File: src/rtl/mini_pkg.sv
// Shared constants and types for the MINI datapath arithmetic blocks.
// Holds the serial-subtractor state encoding and default operand width.
package mini_pkg;

  localparam int MINI_WIDTH = 4;

  typedef enum logic [1:0] {
    ST_IDLE  = 2'd0,
    ST_SHIFT = 2'd1,
    ST_DONE  = 2'd2
  } state_t;

endpackage

File: src/rtl/full_subtractor.sv
// One-bit full subtractor cell: d = a - b - bin, bout = borrow out.
// Ports: a, b, bin in; d, bout out. Purely combinational.
module full_subtractor (
  input  logic a,
  input  logic b,
  input  logic bin,
  output logic d,
  output logic bout
);

  assign d    = a ^ b ^ bin;
  assign bout = (~a & b) | (~(a ^ b) & bin);

endmodule

File: src/rtl/serial_subtractor.sv
// Bit-serial subtractor, DIFF = A - B - BIN, LSB first over WIDTH cycles.
// Ports: CLK, RST_N, START, A, B, BIN in; BUSY, DONE, DIFF, BORROW, OVF, ZERO out.
module serial_subtractor
  import mini_pkg::*;
#(
  parameter int WIDTH = MINI_WIDTH
) (
  input  logic             CLK,
  input  logic             RST_N,
  input  logic             START,
  input  logic [WIDTH-1:0] A,
  input  logic [WIDTH-1:0] B,
  input  logic             BIN,
  output logic             BUSY,
  output logic             DONE,
  output logic [WIDTH-1:0] DIFF,
  output logic             BORROW,
  output logic             OVF,
  output logic             ZERO
);

  localparam int CW = $clog2(WIDTH + 1);

  state_t           state_q, state_d;
  logic [CW-1:0]    cnt_q, cnt_d;
  logic [WIDTH-1:0] a_q, a_d;
  logic [WIDTH-1:0] b_q, b_d;
  logic [WIDTH-1:0] res_q, res_d;
  logic             br_q, br_d;
  logic             amsb_q, amsb_d;
  logic             bmsb_q, bmsb_d;
  logic [WIDTH-1:0] diff_q, diff_d;
  logic             borrow_q, borrow_d;
  logic             ovf_q, ovf_d;
  logic             zero_q, zero_d;

  logic fs_d;
  logic fs_bout;

  full_subtractor u_fs (
    .a    (a_q[0]),
    .b    (b_q[0]),
    .bin  (br_q),
    .d    (fs_d),
    .bout (fs_bout)
  );

  always_comb begin
    state_d  = state_q;
    cnt_d    = cnt_q;
    a_d      = a_q;
    b_d      = b_q;
    res_d    = res_q;
    br_d     = br_q;
    amsb_d   = amsb_q;
    bmsb_d   = bmsb_q;
    diff_d   = diff_q;
    borrow_d = borrow_q;
    ovf_d    = ovf_q;
    zero_d   = zero_q;
    case (state_q)
      ST_IDLE: begin
        if (START) begin
          a_d     = A;
          b_d     = B;
          br_d    = BIN;
          amsb_d  = A[WIDTH-1];
          bmsb_d  = B[WIDTH-1];
          res_d   = '0;
          cnt_d   = '0;
          state_d = ST_SHIFT;
        end
      end
      ST_SHIFT: begin
        // New bit enters at the top; after WIDTH shifts bit i is at i.
        res_d = {fs_d, res_q[WIDTH-1:1]};
        a_d   = a_q >> 1;
        b_d   = b_q >> 1;
        br_d  = fs_bout;
        cnt_d = cnt_q + CW'(1);
        if (cnt_q == CW'(WIDTH - 1)) begin
          state_d  = ST_DONE;
          diff_d   = res_d;
          borrow_d = fs_bout;
          zero_d   = (res_d == '0);
          ovf_d    = (amsb_q ^ bmsb_q)
                   & (res_d[WIDTH-1] ^ amsb_q);
        end
      end
      ST_DONE: begin
        state_d = ST_IDLE;
      end
      default: begin
        state_d = ST_IDLE;
      end
    endcase
  end

  always_ff @(posedge CLK or negedge RST_N) begin
    if (!RST_N) begin
      state_q  <= ST_IDLE;
      cnt_q    <= '0;
      a_q      <= '0;
      b_q      <= '0;
      res_q    <= '0;
      br_q     <= 1'b0;
      amsb_q   <= 1'b0;
      bmsb_q   <= 1'b0;
      diff_q   <= '0;
      borrow_q <= 1'b0;
      ovf_q    <= 1'b0;
      zero_q   <= 1'b0;
    end else begin
      state_q  <= state_d;
      cnt_q    <= cnt_d;
      a_q      <= a_d;
      b_q      <= b_d;
      res_q    <= res_d;
      br_q     <= br_d;
      amsb_q   <= amsb_d;
      bmsb_q   <= bmsb_d;
      diff_q   <= diff_d;
      borrow_q <= borrow_d;
      ovf_q    <= ovf_d;
      zero_q   <= zero_d;
    end
  end

  assign BUSY   = (state_q == ST_SHIFT) || (state_q == ST_DONE);
  assign DONE   = (state_q == ST_DONE);
  assign DIFF   = diff_q;
  assign BORROW = borrow_q;
  assign OVF    = ovf_q;
  assign ZERO   = zero_q;

endmodule

File: config.mk
export PLATFORM = ihp-sg13g2
export DESIGN_NAME = serial_subtractor
export DESIGN_NICKNAME = d
export VERILOG_FILES = /design/src/rtl/mini_pkg.sv /design/src/rtl/full_subtractor.sv /design/src/rtl/serial_subtractor.sv
export SDC_FILE = /design/constraint.sdc
export NUM_CORES = 1
export LEC_CHECK = 0
export ABC_AREA = 0
export CAP_MARGIN = 30
export CORE_ASPECT_RATIO = 1.1
export CORE_UTILIZATION = 40
export DETAILED_ROUTE_END_ITERATION = 16
export DONT_BUFFER_PORTS = 1
export PLACE_DENSITY = 0.59
export SLEW_MARGIN = 40
export SYNTH_ARGS = -nofsm -noshare
export SYNTH_HDL_FRONTEND = slang
export SYNTH_HIERARCHICAL = 1
export SYNTH_SLANG_ARGS = --single-unit
File: constraint.sdc
create_clock -name CLK -period 1.2 [get_ports CLK]
set_input_delay 0.12 -clock CLK [delete_from_list [all_inputs] [get_ports CLK]]
set_output_delay 0.12 -clock CLK [all_outputs]
set_load 0.02 [all_outputs]
File: ihp-sg13g2_excerpts/config.mk
# From ihp-sg13g2/config.mk (excerpt)
# The design's config.mk overrides what is set with ?=.
export DONT_USE_CELLS += \
sg13g2_lgcp_1 \
sg13g2_sighold \
sg13g2_slgcp_1 \
sg13g2_dfrbp_2
export IO_PLACER_V ?= Metal2
export IO_PLACER_H ?= Metal3
export CORE_MARGIN ?= 17.5
export PLACE_DENSITY ?= 0.65
export MIN_ROUTING_LAYER    ?= Metal2
export MAX_ROUTING_LAYER    ?= Metal5
File: ihp-sg13g2_excerpts/tech.lef
# From ihp-sg13g2/lef/sg13g2_tech.lef (excerpt)
LAYER Metal2
  TYPE ROUTING ;
  DIRECTION VERTICAL ;
  PITCH 0.48 ;
  WIDTH 0.20 ;
END Metal2
LAYER Metal3
  TYPE ROUTING ;
  DIRECTION HORIZONTAL ;
  PITCH 0.42 ;
  WIDTH 0.20 ;
END Metal3
LAYER Metal4
  TYPE ROUTING ;
  DIRECTION VERTICAL ;
  PITCH 0.48 ;
  WIDTH 0.20 ;
END Metal4
LAYER Metal5
  TYPE ROUTING ;
  DIRECTION HORIZONTAL ;
  PITCH 0.42 ;
  WIDTH 0.20 ;
END Metal5
# From ihp-sg13g2/lef/sg13g2_stdcell.lef (excerpt)
SITE CoreSite
  CLASS CORE ;
  SIZE 0.48 BY 3.78 ;
END CoreSite
File: ihp-sg13g2_excerpts/setRC.tcl
# From ihp-sg13g2/setRC.tcl (excerpt)
# kohm/um and pF/um, for estimates until the routed wires are extracted.
set_layer_rc -layer Metal2 -resistance 2.53519E-03 -capacitance 1.69121E-04
set_layer_rc -layer Metal3 -resistance 1.54329E-03 -capacitance 1.82832E-04
set_layer_rc -layer Metal4 -resistance 6.31424E-04 -capacitance 1.66454E-04
set_layer_rc -layer Metal5 -resistance 6.84051E-04 -capacitance 8.57431E-05
set_wire_rc -signal -resistance 2.07259E-03 -capacitance 1.73072E-04
set_wire_rc -clock -resistance 2.48603E-03 -capacitance 1.44812E-04
File: ihp-sg13g2_excerpts/cells.lib
/* Excerpt of the cell library that the flow read, with its values unchanged. It holds, for a
   selection of cell families, the type with the most total area after synthesis (run 1). Some cells
   of the worst setup path after synthesis (run 1) are included. Some of that path's arcs have their
   delay table, with only the index points near the path's slews and loads. Everything else is left
   out. */
/* ihp-sg13g2/lib/sg13g2_stdcell_typ_1p20V_25C.lib */
library (sg13g2_stdcell_typ_1p20V_25C) {
  delay_model : table_lookup;
  capacitive_load_unit (1,pf);
  leakage_power_unit : "1pW";
  time_unit : "1ns";
  voltage_unit : "1V";
  nom_temperature : 25;
  nom_voltage : 1.2;
  operating_conditions (sg13g2_stdcell_typ_1p20V_25C) {
    process : 1;
    temperature : 25;
    voltage : 1.2;
  }
  lu_table_template (TIMING_DELAY_7x7ds1) {
    variable_1 : input_net_transition;
    variable_2 : total_output_net_capacitance;
  }
  cell (sg13g2_buf_1) {
    area : 7.2576;
    pin (X) {
      direction : "output";
      function : "A";
      timing () {
        related_pin : "A";
        timing_sense : positive_unate;
        timing_type : combinational;
        cell_fall (TIMING_DELAY_7x7ds1) {
          index_1 ("0.0186, 0.0966, 0.174, 0.3294");
          index_2 ("0.0234, 0.039");
          values ( \
            "0.107891, 0.142774", \
            "0.142136, 0.177085", \
            "0.163464, 0.198522", \
            "0.194589, 0.229552" \
          );
        }
      }
    }
    pin (A) {
      direction : "input";
      capacitance : 0.00226339;
      rise_capacitance : 0.00229273;
      fall_capacitance : 0.00223405;
    }
  }
  cell (sg13g2_dfrbpq_1) {
    area : 48.9888;
    cell_leakage_power : 510.516;
    pin (Q) {
      direction : "output";
      function : "IQ";
      timing () {
        related_pin : "CLK";
        timing_sense : non_unate;
        timing_type : rising_edge;
        cell_fall (TIMING_DELAY_7x7ds1) {
          index_1 ("0.0186, 0.0966");
          index_2 ("0.001, 0.0234");
          values ( \
            "0.154285, 0.209118", \
            "0.191894, 0.246853" \
          );
        }
      }
    }
    pin (CLK) {
      direction : "input";
      capacitance : 0.00276968;
      rise_capacitance : 0.00296935;
      fall_capacitance : 0.00253673;
    }
    pin (D) {
      direction : "input";
      capacitance : 0.00141962;
      rise_capacitance : 0.00140953;
      fall_capacitance : 0.00142972;
    }
    pin (RESET_B) {
      direction : "input";
      capacitance : 0.00508666;
      rise_capacitance : 0.00509659;
      fall_capacitance : 0.00507838;
    }
    ff (IQ,IQN) {
      clear : "RESET_B'";
      clocked_on : "CLK";
      next_state : "D";
    }
  }
  cell (sg13g2_mux2_1) {
    area : 18.144;
    cell_leakage_power : 246.339;
    pin (X) {
      direction : "output";
      function : "(!S*A0)+(S*A1)";
    }
    pin (A0) {
      direction : "input";
      capacitance : 0.00278055;
      rise_capacitance : 0.00282301;
      fall_capacitance : 0.00273808;
    }
    pin (A1) {
      direction : "input";
      capacitance : 0.00288461;
      rise_capacitance : 0.0029269;
      fall_capacitance : 0.00284232;
    }
    pin (S) {
      direction : "input";
      capacitance : 0.00505031;
      rise_capacitance : 0.00509659;
      fall_capacitance : 0.00500403;
    }
  }
  cell (sg13g2_nor2b_1) {
    area : 9.072;
    pin (Y) {
      direction : "output";
      function : "!(A+!B_N)";
      timing () {
        related_pin : "A";
        timing_sense : negative_unate;
        timing_type : combinational;
        cell_rise (TIMING_DELAY_7x7ds1) {
          index_1 ("0.0966, 0.174");
          index_2 ("0.001, 0.0234, 0.039");
          values ( \
            "0.0582541, 0.20336, 0.293643", \
            "0.0706163, 0.236802, 0.328509" \
          );
        }
      }
    }
    pin (A) {
      direction : "input";
      capacitance : 0.00292348;
      rise_capacitance : 0.00299738;
      fall_capacitance : 0.00284958;
    }
    pin (B_N) {
      direction : "input";
      capacitance : 0.00226593;
      rise_capacitance : 0.00229613;
      fall_capacitance : 0.00223574;
    }
  }
  cell (sg13g2_o21ai_1) {
    area : 9.072;
    cell_leakage_power : 126.64;
    pin (Y) {
      direction : "output";
      function : "!((A1+A2)*B1)";
    }
    pin (A1) {
      direction : "input";
      capacitance : 0.00337155;
      rise_capacitance : 0.00346418;
      fall_capacitance : 0.00327892;
    }
    pin (A2) {
      direction : "input";
      capacitance : 0.0033406;
      rise_capacitance : 0.00352754;
      fall_capacitance : 0.00315366;
    }
    pin (B1) {
      direction : "input";
      capacitance : 0.00320963;
      rise_capacitance : 0.00329962;
      fall_capacitance : 0.00311964;
    }
  }
  cell (sg13g2_or2_1) {
    area : 9.072;
    pin (X) {
      direction : "output";
      function : "(A+B)";
      timing () {
        related_pin : "A";
        timing_sense : positive_unate;
        timing_type : combinational;
        cell_rise (TIMING_DELAY_7x7ds1) {
          index_1 ("0.174, 0.3294, 0.6408");
          index_2 ("0.001, 0.0234, 0.039");
          values ( \
            "0.117497, 0.184864, 0.228309", \
            "0.152188, 0.221451, 0.264793", \
            "0.198737, 0.275622, 0.318411" \
          );
        }
      }
    }
    pin (A) {
      direction : "input";
      capacitance : 0.00246875;
      rise_capacitance : 0.0024593;
      fall_capacitance : 0.00247819;
    }
    pin (B) {
      direction : "input";
      capacitance : 0.00229712;
      rise_capacitance : 0.00234896;
      fall_capacitance : 0.00224527;
    }
  }
}
# --- Yosys cells after proc, flatten, opt, wreduce, memory -nomap -nowiden ---
# Cells that the tools add are included.
# W data, S select, Z words.
word_totals:
  register_bits: 27
  out_inout_bits: 9
  inputBits: 12
classes:
  n_bitwise: 10
  n_eq_ne: 5
  addsub: 1
  n_mux: 13
  n_reduce_logical: 8
op_table:
  columns: ["operator", "count"]
  rows:
  - ["$pmux W4 S2", 3]
  - ["$mux W4", 3]
  - ["$reduce_and A2 Y1", 4]
  - ["$pmux W3 S2", 1]
  - ["$logic_not A4 Y1", 1]
  - ["$mux W2", 2]
  - ["$ne A2 B2 Y1 const B", 2]
  - ["$pmux W2 S2", 1]
  - ["$xor A1 B1 Y1", 4]
  - ["$add A3 B1 Y3 const B", 1]
  - ["$and A1 B1 Y1", 3]
  - ["$eq A3 B2 Y1 const B", 1]
  - ["$mux W3", 1]
  - ["$eq A2 B1 Y1 const B", 1]
  - ["$eq A2 B2 Y1 const B", 1]
  - ["$logic_not A2 Y1", 1]
  - ["$not A1 Y1", 2]
  - ["$pmux W1 S2", 1]
  - ["$reduce_bool A2 Y1", 1]
  - ["$logic_or A1 B1 Y1", 1]
  - ["$mux W1", 1]
  - ["$or A1 B1 Y1", 1]

# --- Logic depth before layout (Yosys ltp) ---
# Gate-level depths: netlist (run 1).
logic_depth:
  depth_word: 5
  depth_mapped: 5
  ltp_nobuf: 5

# --- Hierarchy ---
# The synthesis (run 1) kept the hierarchy.
modules_own_cells:
  columns: ["mod", "cells_per_inst", "seq_area_each_um2", "area_each_um2", "instances"]
  rows:
  - ["serial_subtractor", 109, 1273.7, 2164.2, 1]
  - ["full_subtractor", 5, 0.0, 52.6, 1]

# --- Worst setup path after synthesis (run 1) ---
# No wires, ideal clock.
synth_timing:
  kind: "register -> output"
  startpoint: "reg state_q[0]"
  endpoint: "out BUSY"
  setup_slack_ns: 0.245
  stages_incl_launch_ff: 5
  required_ns: 1.080
  arrival_time_ns: 0.835
  path_cell_list: "dfrbpq_1 -> buf_1 -> buf_1 -> nor2b_1 -> or2_1"
synth_between:
  elab_chain_len: 2
synth_lines:
  columns: ["item", "line_no", "source"]
  rows:
  - ["from (decl)", "serial_subtractor.sv:24", "state_t state_q, state_d;"]
  - ["from (signal assigned)", "serial_subtractor.sv:114", "state_q <= state_d;"]
  - ["$eq A2 B2 Y1", null, null]
  - ["named net DONE", "serial_subtractor.sv:15", "output logic DONE,"]
  - ["$logic_or A1 B1 Y1", "serial_subtractor.sv:129", "assign BUSY = (state_q == ST_SHIFT) || (state_q == ST_DONE);"]
  - ["to (decl)", "serial_subtractor.sv:14", "output logic BUSY,"]
# The timed path passes the listed nets, and every way through them passes these cells.

# --- Worst setup path after layout (run 1) ---
layout_timing:
  startpoint: "reg state_q[0]"
  endpoint: "reg diff_q[3], in the netlist DIFF[3]"
layout_between:
  elab_chain_len: 2
layout_lines:
  columns: ["item", "line_no", "source"]
  rows:
  - ["$eq A2 B1 Y1", "serial_subtractor.sv:61", "case (state_q)"]
  - ["$reduce_and A2 Y1 (no line)", null, null]
  - ["to (signal assigned)", "serial_subtractor.sv:122", "diff_q <= diff_d;"]
  - ["to (decl)", "serial_subtractor.sv:32", "logic [WIDTH-1:0] diff_q, diff_d;"]
# Every way passes these cells.
# A chain may end at the register's enable or synchronous reset.

# --- Use of the excerpt's cells after synthesis (run 1) ---
synth_cells_by_type:
  columns: ["cell_type", "count", "total_area_um2"]
  rows:
  - ["dfrbpq_1", 26, 1273.7]
  - ["mux2_1", 11, 199.6]
  - ["o21ai_1", 22, 199.6]
  - ["nor2b_1", 11, 99.8]
  - ["buf_1", 5, 36.3]
  - ["or2_1", 3, 27.2]
  - ["types not in the excerpt (17)", 36, 380.7]
  - ["total", 114, 2216.9]

# --- Cell delays on the worst setup path before layout (run 1) ---
# No wires, ideal clock.
synth_launch:
  kind: "register -> output"
  launch_clock_arrival_ns: 0.0000
synth_path_arcs:
  columns: ["cell_type", "arc", "edges", "in_slew_ns", "output_load_pF", "cell_delay_ns", "out_arrival_ns"]
  rows:
  - ["dfrbpq_1", "CLK -> Q", "rise -> fall", 0.0000, 0.0078, 0.1620, 0.1620]
  - ["buf_1", "A -> X", "fall -> fall", 0.0340, 0.0303, 0.1300, 0.2920]
  - ["buf_1", "A -> X", "fall -> fall", 0.1004, 0.0313, 0.1609, 0.4528]
  - ["nor2b_1", "A -> Y", "fall -> rise", 0.1038, 0.0225, 0.2003, 0.6532]
  - ["or2_1", "A -> X", "rise -> rise", 0.2041, 0.0200, 0.1817, 0.8348]
synth_path_end:
  arrival_time_ns: 0.8348
  required_ns: 1.0800
  setup_slack_ns: 0.2452

==> results.md, run 1 <==
* Synth-to-Final Area Change at 4.42%
* Total routed wirelength at 3.31 mm
* Post-synth net total at 126
* PwrDens at 1280 nW/um^2
* WL Metal3 at 1.57 mm
* #FFs+latches synth at 26
* Clock Skew at ~0.006 ns
* Antenna-violating nets left at 0
* Seq/Total Area, Yosys at 0.575
* Synthesized area at 2220 sq um
* Commonest non-fill, non-tap cells in the layout: dfrbpq_1, o21ai_1, nor2b_1, mux2_1
* Antenna cell count at 0
* Register area at 1270 sq um
* Placer's final routability congestion estimate at 0.493
* Fill cell count at 315
* Synth area leader: dfrbpq_1
* Element type at the critical path end: register
* Clock sink count at 26
* Worst min-delay path category: input port to asynchronous set/reset pin
* Fin. max-slew vios at 0
* Power share of the combinational group at 0.247
* Die X at 106 um
* RR Endpoint: DIFF[3]
* Final setup fails at 0
* Crit path kind: register to register
* Layout Cells excl Fill at 125
* Synth Area per Inst at 19.4 sq um
* R2R depth at 4
* Worst-path clk slew at 0.05 ns
* Post-DP HPWL at 2.45 mm
* RSZ-0062 raised after global routing: no
* Metal2 WL at around 1.7 mm
* Sequential cell fraction of total power at 0.639
* Leading cell type in the layout, fill and taps excluded: dfrbpq_1
* Hold_ws at 0.0198 ns
* Switching Power at between 700 and 800 uW
* Routed wire per std cell at 26.5 um
* Overall die area at 12,000 sq um
* Drt drc at 0
* Worst slew pin tran at 0.207 ns
* Setup Fix Bufs, Post-CTS at 0
* Syn. warnings at 4
* Grt total ovfl at 0
* Area of the multi-input gates at just under 900 sq um
* Max cap viols at 0
* Root Driver: buf_4
* Clk pwr share at 0.114
* Status: finished clean
* Router iterations before antenna repair at 4
* IO buf count at 0
* Slack of the worst reg-to-reg path at about 0.24 ns
* Int Pwr at 2.21 mW
* Pleak at 199 nW
* R2r startpoint: state_q[0]
* Num CTS Buffers at 5
* Synth top area share at 0.575
* GRT Overall Usage at 0.0420
* First-pass GRT wire length at 5.28 mm
* Drt initial violations at slightly above 80
* Share of cells above drive strength 1 at 0.0800
* Core area at approximately 5300 sq um
* Rows at 20
* Worst setup SP type: register
* Post-CTS Resized at 0
* Headroom to the max-slew limit at 0.917
* Routed wl Metal4 at 43 um
* Maximum clock insertion buffer count at 2
* Final hold vios at 0
* Period minus WS final at 0.964 ns
* Crit path arrival time at 1.04 ns
* Worst Path Max Fanout at 8
* Setup TNS at 0 ns
* Syn Inst Count at 114
* Pins over their fanout limit at 0
* Synth cell types at 23
* Initial antenna violation count at 0
* Number of H-tree levels at 2
* Fmax at 1.04 GHz
* Starting density of the core at 0.416
* Switching share of power at 0.253
* Detailed-route via count at 825
* Dpl cells at 118
* Well Taps at 0
* Max rail drop VDD at 3.95 mV
* Clk Latency, worst-skew pair at around 0.20 ns
* # IOs at 21
* Largest net degree at the start of global routing at 27
* Required @ worst endpoint at between 1 and 1.5 ns
* CTS tree: done
* Final net count at 137
* Hold-fix buffers, CTS at 0
* DIE HEIGHT at 113 um
* Via/cell ratio at about 6.6
* Vias in the first global route at 818
* Final critical-path share of the clock period at 0.803
* Most area-consuming cells after synthesis: dfrbpq_1, mux2_1, o21ai_1
-- per-layer routing --
layer   track usage  up-vias  share of wire
Metal4            0        0          0.013
Metal3       0.0674        6           0.47
Metal5            0        -              0
Metal2        0.105      374           0.51
Metal1            -      445              -
-- cell usage after synthesis --
cell type and count:
dfrbpq_1 26, o21ai_1 22, mux2_1 11, nor2b_1 11, a22oi_1 9, buf_1 5
and2_1 4, a21o_1 3, nand2_1 3, nor2_1 3, or2_1 3, inv_1 2
xnor2_1 2, a21oi_1 1, buf_8 1, inv_2 1, nand2_2 1, nand2b_1 1
nand3b_1 1, nor2_2 1, nor3_1 1, nor4_1 1, nor4_2 1
-- worst max-delay path by stage --
stage | cells after the start | slack (ns) | startpoint | to
final | 4 | 0.24 | state_q[0] | DIFF[3]
after global routing | 5 | 0.14 | state_q[0] | a_q[2]
after CTS | 2 | 0.22 | state_q[0] | BUSY
after detailed placement | 4 | 0.24 | state_q[0] | DIFF[3]
after global placement | 5 | 0.26 | b_q[0] | OVF
after floorplan | 4 | 0.25 | state_q[0] | BUSY
-- layout make-up --
class / instances / share of cell area
flip-flops and latches: 26 / 0.550
multi-input cells: 79 / 0.374
repair buffers: 10 / 0.0321
clock buffers: 5 / 0.0313
inverters: 3 / 0.00784
clock inverters: 2 / 0.00470
-- critical path, stage by stage, from the launching register on --
cell and delay [ns]:
dfrbpq_1 0.23, inv_2 0.07, nor4_2 0.13, buf_1 0.21
mux2_1 0.20
-- stage by stage --
step	area, sq um	setup slack (ns)	utilization	power, mW
final	2320	0.236	0.434	2.96
after global routing	2320	0.138	0.434	3.14
after CTS	2320	0.219	0.434	2.99
after detailed placement	2230	0.241	0.418	2.65
after global placement	2230	0.259	0.418	2.63
after floorplan	2220	0.245	-	2.49
-- power by group through the flow --
stage | clock [mW] | combinational, mW | sequential (mW)
2_1_floorplan | 0 | 0.639 | 1.85
3_3_place_gp | 0 | 0.720 | 1.91
3_5_place_dp | 0 | 0.732 | 1.92
4_1_cts | 0.352 | 0.740 | 1.90
5_1_grt | 0.381 | 0.829 | 1.93
6_report | 0.337 | 0.729 | 1.89
-- registers in the layout, summed over array words and instances, names as in the netlist --
signal and count:
state_q 2, res_q 3, OVF 1, cnt_q 3
amsb_q 1, a_q 4, ZERO 1, bmsb_q 1
DIFF 4, br_q 1, b_q 4, BORROW 1
-- cell families after synthesis --
| logic type | share of synthesized area |
|---|---|
| AO/OA/AOI/OAI | 0.155 |
| XOR/XNOR | 0.0131 |
| buffers and inverters | 0.0352 |
| flip-flops | 0.575 |
| multiplexers | 0.0900 |
| AND/OR/NAND/NOR | 0.132 |
Power figures use the tool's default switching activity.
==> inputs of run 2 (changes only) <==
--- a/config.mk
+++ b/config.mk
@@ -5,7 +5,7 @@
 export SDC_FILE = /design/constraint.sdc
 export NUM_CORES = 1
 export LEC_CHECK = 0
-export ABC_AREA = 0
+export ABC_AREA = 1
 export CAP_MARGIN = 30
 export CORE_ASPECT_RATIO = 1.1
 export CORE_UTILIZATION = 40
==> constraint.sdc (replaced) <==
create_clock -name CLK -period 1 [get_ports CLK]
set_input_delay 0.1 -clock CLK [delete_from_list [all_inputs] [get_ports CLK]]
set_output_delay 0.1 -clock CLK [all_outputs]
set_load 0.02 [all_outputs]
==> run 2 against run 1 <==
First-iteration DRC count shrank 36%. Via count up 16%. Global-route usage rose by 0.58 points. Clock skew shrank 0.0013 ns. Register-to-register slack lost 0.14 ns. Cell count is 35% higher. Synthesized cell count grew 29%. Clock power rose by 25%. Final area up 8.0%. Largest power group unchanged.
==> results.md, run 2 <==
* Initial antenna violation count at 0
* Final hold vios at 0
* Final Util at 0.459
* Die X at 107 um
* Required @ worst endpoint at 0.90 ns
* Hold path endpoint: amsb_q
* Period minus WS final at 0.901 ns
* CTS tree: done
* Dpl cells at 152
* Clock sink count at 26
* Well Taps at 0
* Crit path kind: register to output pin
* Dpl cell area at around 2300 sq um
* Drt drc at 0
* Most area-consuming cells after synthesis: dfrbpq_1, nand2_1, nand3_1
* Headroom to the max-slew limit at 0.898
* Synth area leader: dfrbpq_1
* Placer's final routability congestion estimate at 0.469
* Largest net degree at the start of global routing at 27
* Synth top area share at 0.554
* Final critical-path share of the clock period at 0.901
* GRT Overall Usage at 0.0478
* Clk Latency, worst-skew pair at ~0.2 ns
* Area of the multi-input gates at 856 sq um
* Fmax at about 1.1 GHz
* PwrDens at between 1500 and 2000 nW/um^2
* RR Endpoint: b_q[1]
* Max rail drop VDD at 11.5 mV
* Worst setup SP type: register
* Count leader, synth: nand2_1
* Seq/Total Area, Yosys at 0.554
* Routed wire per std cell at 23.1 um
* R2R depth at 4
* Final net count at 181
* RSZ-0062 raised after global routing: no
* First-pass GRT wire length at 6.08 mm
* CP startpoint: state_q[0]
* Post-DP HPWL at 2.71 mm
* Most instantiated cells after synthesis: nand2_1, dfrbpq_1, nand3_1, inv_1, nand2_2
* Layout Cells excl Fill at 169
* Worst min-delay path category: input port to register
* #FFs+latches synth at 26
* Antenna cell count at 0
* Total routed wirelength at slightly below 4 mm
* DIE HEIGHT at 115 um
* Pleak at a little under 200 nW
* Router iterations before antenna repair at 4
* IO buf count at 0
* Antenna-violating nets left at 0
* Commonest non-fill, non-tap cells in the layout: nand2_1, dfrbpq_1, nand3_1
* Share of cells above drive strength 1 at 0.172
* Number of H-tree levels at 2
* Setup TNS at 0 ns
* Fin area at 2500 sq um
* Overall die area at 12,300 sq um
* Status: finished clean
* Synth-to-Final Area Change at 8.76%
* Worst Path Max Fanout at 8
* Via/cell ratio at around 5.7
* Synth Area per Inst at between 15 and 20 sq um
* Post-synth net total at 159
* Syn Inst Count at 147
* Fin. max-slew vios at 0
* # IOs at 21
* Post-Place Setup Slack at roughly 0.099 ns
* Crit path arrival time at 0.80 ns
* Grt total ovfl at 0
* Vias in the first global route at between 900 and 1,000
* Synthesized area at 2300 sq um
* Fill cell count at between 300 and 400
* Detailed-route via count at 955
* Core area at 5440 sq um
* Root Driver: buf_4
* Rows at 20
* Ys flop type: dfrbpq_1
* Pins over their fanout limit at 0
* Worst-path clk slew at 0.05 ns
* Hold_ws at 0.0206 ns
* Element type at the critical path end: output pin
* Worst Hold Depth at 2
* R2r startpoint: state_q[0]
* Worst hold path startpoint: A[3]
* Maximum clock insertion buffer count at 2
* Clock Skew at 0.00472 ns
* Final setup fails at 0
* Slack of the worst reg-to-reg path at just under 0.1 ns
* Register area at 1280 sq um
* Synth cell types at 14
* Worst slew pin tran at 0.257 ns
* Num CTS Buffers at 5
* Max cap viols at 0
* Syn. warnings at 4
* Starting density of the core at 0.422
* Leading cell type in the layout, fill and taps excluded: nand2_1
* Fin worst setup slack at 0.0992 ns
* Total power draw at around 3.8 mW
* Drt initial violations at 53
[run 2: what timing repair did]
action / in CTS / in global routing
endpoints found under the setup margin: 0 / 8
hold buffers: 0 / 4
hold endpoints to repair: 0 / 6
setup buffers: 0 / 6
gates resized for setup: 0 / 1
[run 2: power by group]
part	total [mW]	switching, mW	internal [mW]
Combinational	1.06	0.638	0.423
Sequential	2.32	0.288	2.03
Clock	0.420	0.228	0.191
Total	3.80	1.15	2.65
[run 2: cell families (layout without fill, tap and decap cells)]
| family | count (synthesis) | in the layout | share of synthesized area |
|---|---|---|---|
| buf+inv | 19 | 41 | 0.0734 |
| compound gates | 11 | 11 | 0.0434 |
| flops | 26 | 26 | 0.554 |
| simple gates | 91 | 91 | 0.329 |
[run 2: worst max-delay path by stage]
| stage | to | slack [ns] | cells after the start |
|---|---|---|---|
| CTS | BUSY | 0.05 | 2 |
| global placement | DIFF[3] | 0.08 | 5 |
| global route | BUSY | 0.008 | 3 |
| finish | BUSY | 0.1 | 3 |
| detailed placement | OVF | 0.1 | 4 |
| floorplan | res_q[1] | 0.17 | 5 |
[run 2: cell type report]
type	instances	share of cell area
repair buffers	17	0.0740
multi-input cells	102	0.343
clock inverters	2	0.00435
clock buffers	5	0.0290
inverters	17	0.0399
flip-flops and latches	26	0.510
[run 2: layer usage]
layer,part of all wire,GRT usage,wire (um)
Metal5,0,0,0
Metal4,0.0044,0,17
Metal3,0.42,0.0758,1650
Metal2,0.57,0.121,2230
[run 2: worst max-delay path, cell delays in order (launching register included)]
cell	delay (ns)
dfrbpq_1	0.27
buf_1	0.12
nor2_1	0.05
nand2b_1	0.16
==> inputs of run 3 (changes only) <==
--- a/config.mk
+++ b/config.mk
@@ -5,9 +5,8 @@
 export SDC_FILE = /design/constraint.sdc
 export NUM_CORES = 1
 export LEC_CHECK = 0
-export ABC_AREA = 1
 export CAP_MARGIN = 30
-export CORE_ASPECT_RATIO = 1.1
+export CORE_ASPECT_RATIO = 1.2
 export CORE_UTILIZATION = 40
 export DETAILED_ROUTE_END_ITERATION = 16
 export DONT_BUFFER_PORTS = 1
==> run 3 against run 2 <==
The run now ends with fanout limit unresolved. First-iteration DRC count decreased by 23%. Combinational power shrank 10%. Clock-buffer cell count unchanged. Die area down 2.3%.
==> results.md, run 3 (synthesized netlist as in run 1, its figures left out) <==
* Post-Place Setup Slack at 0.0839 ns
* Drt initial violations at between 40 and 50
* Vias in the first global route at 864
* Router iterations before antenna repair at 4
* GRT Overall Usage at 0.0419
* Max rail drop VDD at 7.32 mV
* Setup TNS at 0 ns
* Hold_ws at 0.0302 ns
* Crit path kind: register to register
* Clock Skew at 0.00713 ns
* Pleak at 199 nW
* Required @ worst endpoint at approximately 1.1 ns
* Maximum clock insertion buffer count at 2
* Final net count at 142
* Final setup fails at 0
* Initial antenna violation count at 0
* Worst slew pin tran at 0.389 ns
* Final critical-path share of the clock period at 0.913
* WL Metal3 at 1.56 mm
* Worst-path clk slew at ~0.050 ns
* Starting density of the core at 0.413
* Worst hold path startpoint: A[3]
* PwrDens at 1510 nW/um^2
* Number of H-tree levels at 2
* Failing checks: fanout limit
* Pins over their fanout limit at 1
* Crit path arrival time at 0.99 ns
* First-pass GRT wire length at 5.38 mm
* Detailed-route via count at 854
* Worst Path Max Fanout at 5
* Max cap viols at 0
* Root Driver: buf_4
* RSZ-0062 raised after global routing: no
* Grt total ovfl at 0
* Antenna cell count at 0
* Clk Latency, worst-skew pair at 0.20 ns
* Period minus WS final at around 0.91 ns
* Fmax at 1.09 GHz
* Placer's final routability congestion estimate at 0.478
* Worst Hold Depth at 1
* Element type at the critical path end: register
* Status: finished, violations left
* RR Endpoint: OVF
* Clock sink count at 26
* Fin. max-slew vios at 0
* Dpl cells at around 120
* DIE HEIGHT at roughly 120 um
* Leading cell type in the layout, fill and taps excluded: dfrbpq_1
* CTS tree: done
* Layout Cells excl Fill at 130
* Via/cell ratio at 6.57
* Num CTS Buffers at 5
* Share of cells above drive strength 1 at 0.123
* Die X at 103 um
* Well Taps at 0
* Commonest non-fill, non-tap cells in the layout: dfrbpq_1, o21ai_1, mux2_1
* Final Util at 0.448
* Busiest grt layer: Metal2
* Metal4 Resource Use GR at 0
* Slack of the worst reg-to-reg path at 0.09 ns
* GRT Metal3 Usage at 0.0638
* Final hold vios at 0
* IO buf count at 0
* Overall die area at between 10,000 and 15,000 sq um
* R2R depth at 5
* Antenna-violating nets left at 0
* Worst min-delay path category: input port to register
* Worst setup SP type: register
* Routed wire per std cell at 26.7 um
* Rows at 21
* Post-DP HPWL at 2.50 mm
* Largest net degree at the start of global routing at 27
* Metal2 Use GR at 0.110
* R2r startpoint: br_q
* Synth-to-Final Area Change at 8.51%
* Core area at between 5000 and 6000 sq um
* Headroom to the max-slew limit at 0.845
* Drt drc at 0
* Routed wl Metal4 at around 38 um
* Fin worst setup slack at just under 0.09 ns
* Total routed wirelength at 3.47 mm
* Hold path endpoint: amsb_q
* # IOs at 21
* Metal2 WL at 1.86 mm
-- run 3: cell count changes in the layout (fill, tap and decap cells not counted), moves of 3 or more --
cell | before | now
a21o_1 | 0 | 3
or2_1 | 0 | 3
nand2_1 | 52 | 3
inv_2 | 4 | 1
nor2b_1 | 0 | 10
and2_1 | 0 | 4
o21ai_1 | 9 | 22
nand2_2 | 13 | 1
mux2_1 | 0 | 11
a22oi_1 | 0 | 9
inv_1 | 15 | 4
nand3_1 | 16 | 0
-- run 3: where the power goes --
part           internal (mW)  switching, mW  total (mW)
registers               2.00          0.284        2.28
clock network          0.191          0.220       0.411
logic                  0.510          0.439       0.949
-- run 3: layout make-up --
class,count,area [sq um]
multi-input combinational,79,880
clock buffer,5,72.6
sequential,26,1280
fill,314,2970
timing repair buffer,15,147
inverter,3,18.1
clock inverter,2,10.9
-- run 3: worst max path at each step --
stage              end       start  slack (ns)  depth (start not counted)
2_1_floorplan     BUSY  state_q[0]        0.07                          4
3_3_place_gp   DIFF[3]  state_q[0]        0.09                          4
3_5_place_dp      ZERO  state_q[0]        0.08                          4
4_1_cts           BUSY  state_q[0]        0.02                          2
5_1_grt         a_q[1]  state_q[1]        0.02                          4
6_report           OVF        br_q        0.09                          5
-- run 3: per-stage QoR --
stage / instance area (sq um) / power, mW
finish: 2410 / 3.64
detailed placement: 2240 / 3.19
global placement: 2240 / 3.16
floorplan: 2220 / 2.98
global route: 2410 / 3.85
CTS: 2320 / 3.59
-- run 3: critical path, stage by stage (launching register included) --
cell and delay, ns:
dfrbpq_2 0.21, xnor2_1 0.10, xnor2_1 0.20, nand2b_1 0.12, o21ai_1 0.06, mux2_1 0.11
-- run 3: what timing repair did --
| item | in CTS | in global routing |
|---|---|---|
| endpoints found under the setup margin | 0 | 8 |
| hold buffers | 0 | 3 |
| hold endpoints to repair | 0 | 5 |
| gates resized for setup | 0 | 6 |
| setup buffers | 0 | 1 |
-- run 3: routing by layer --
layer   vias up  part of all wire
Metal2      395              0.54
Metal5        -                 0
Metal1      453                 -
Metal3        6              0.45
Metal4        0             0.011
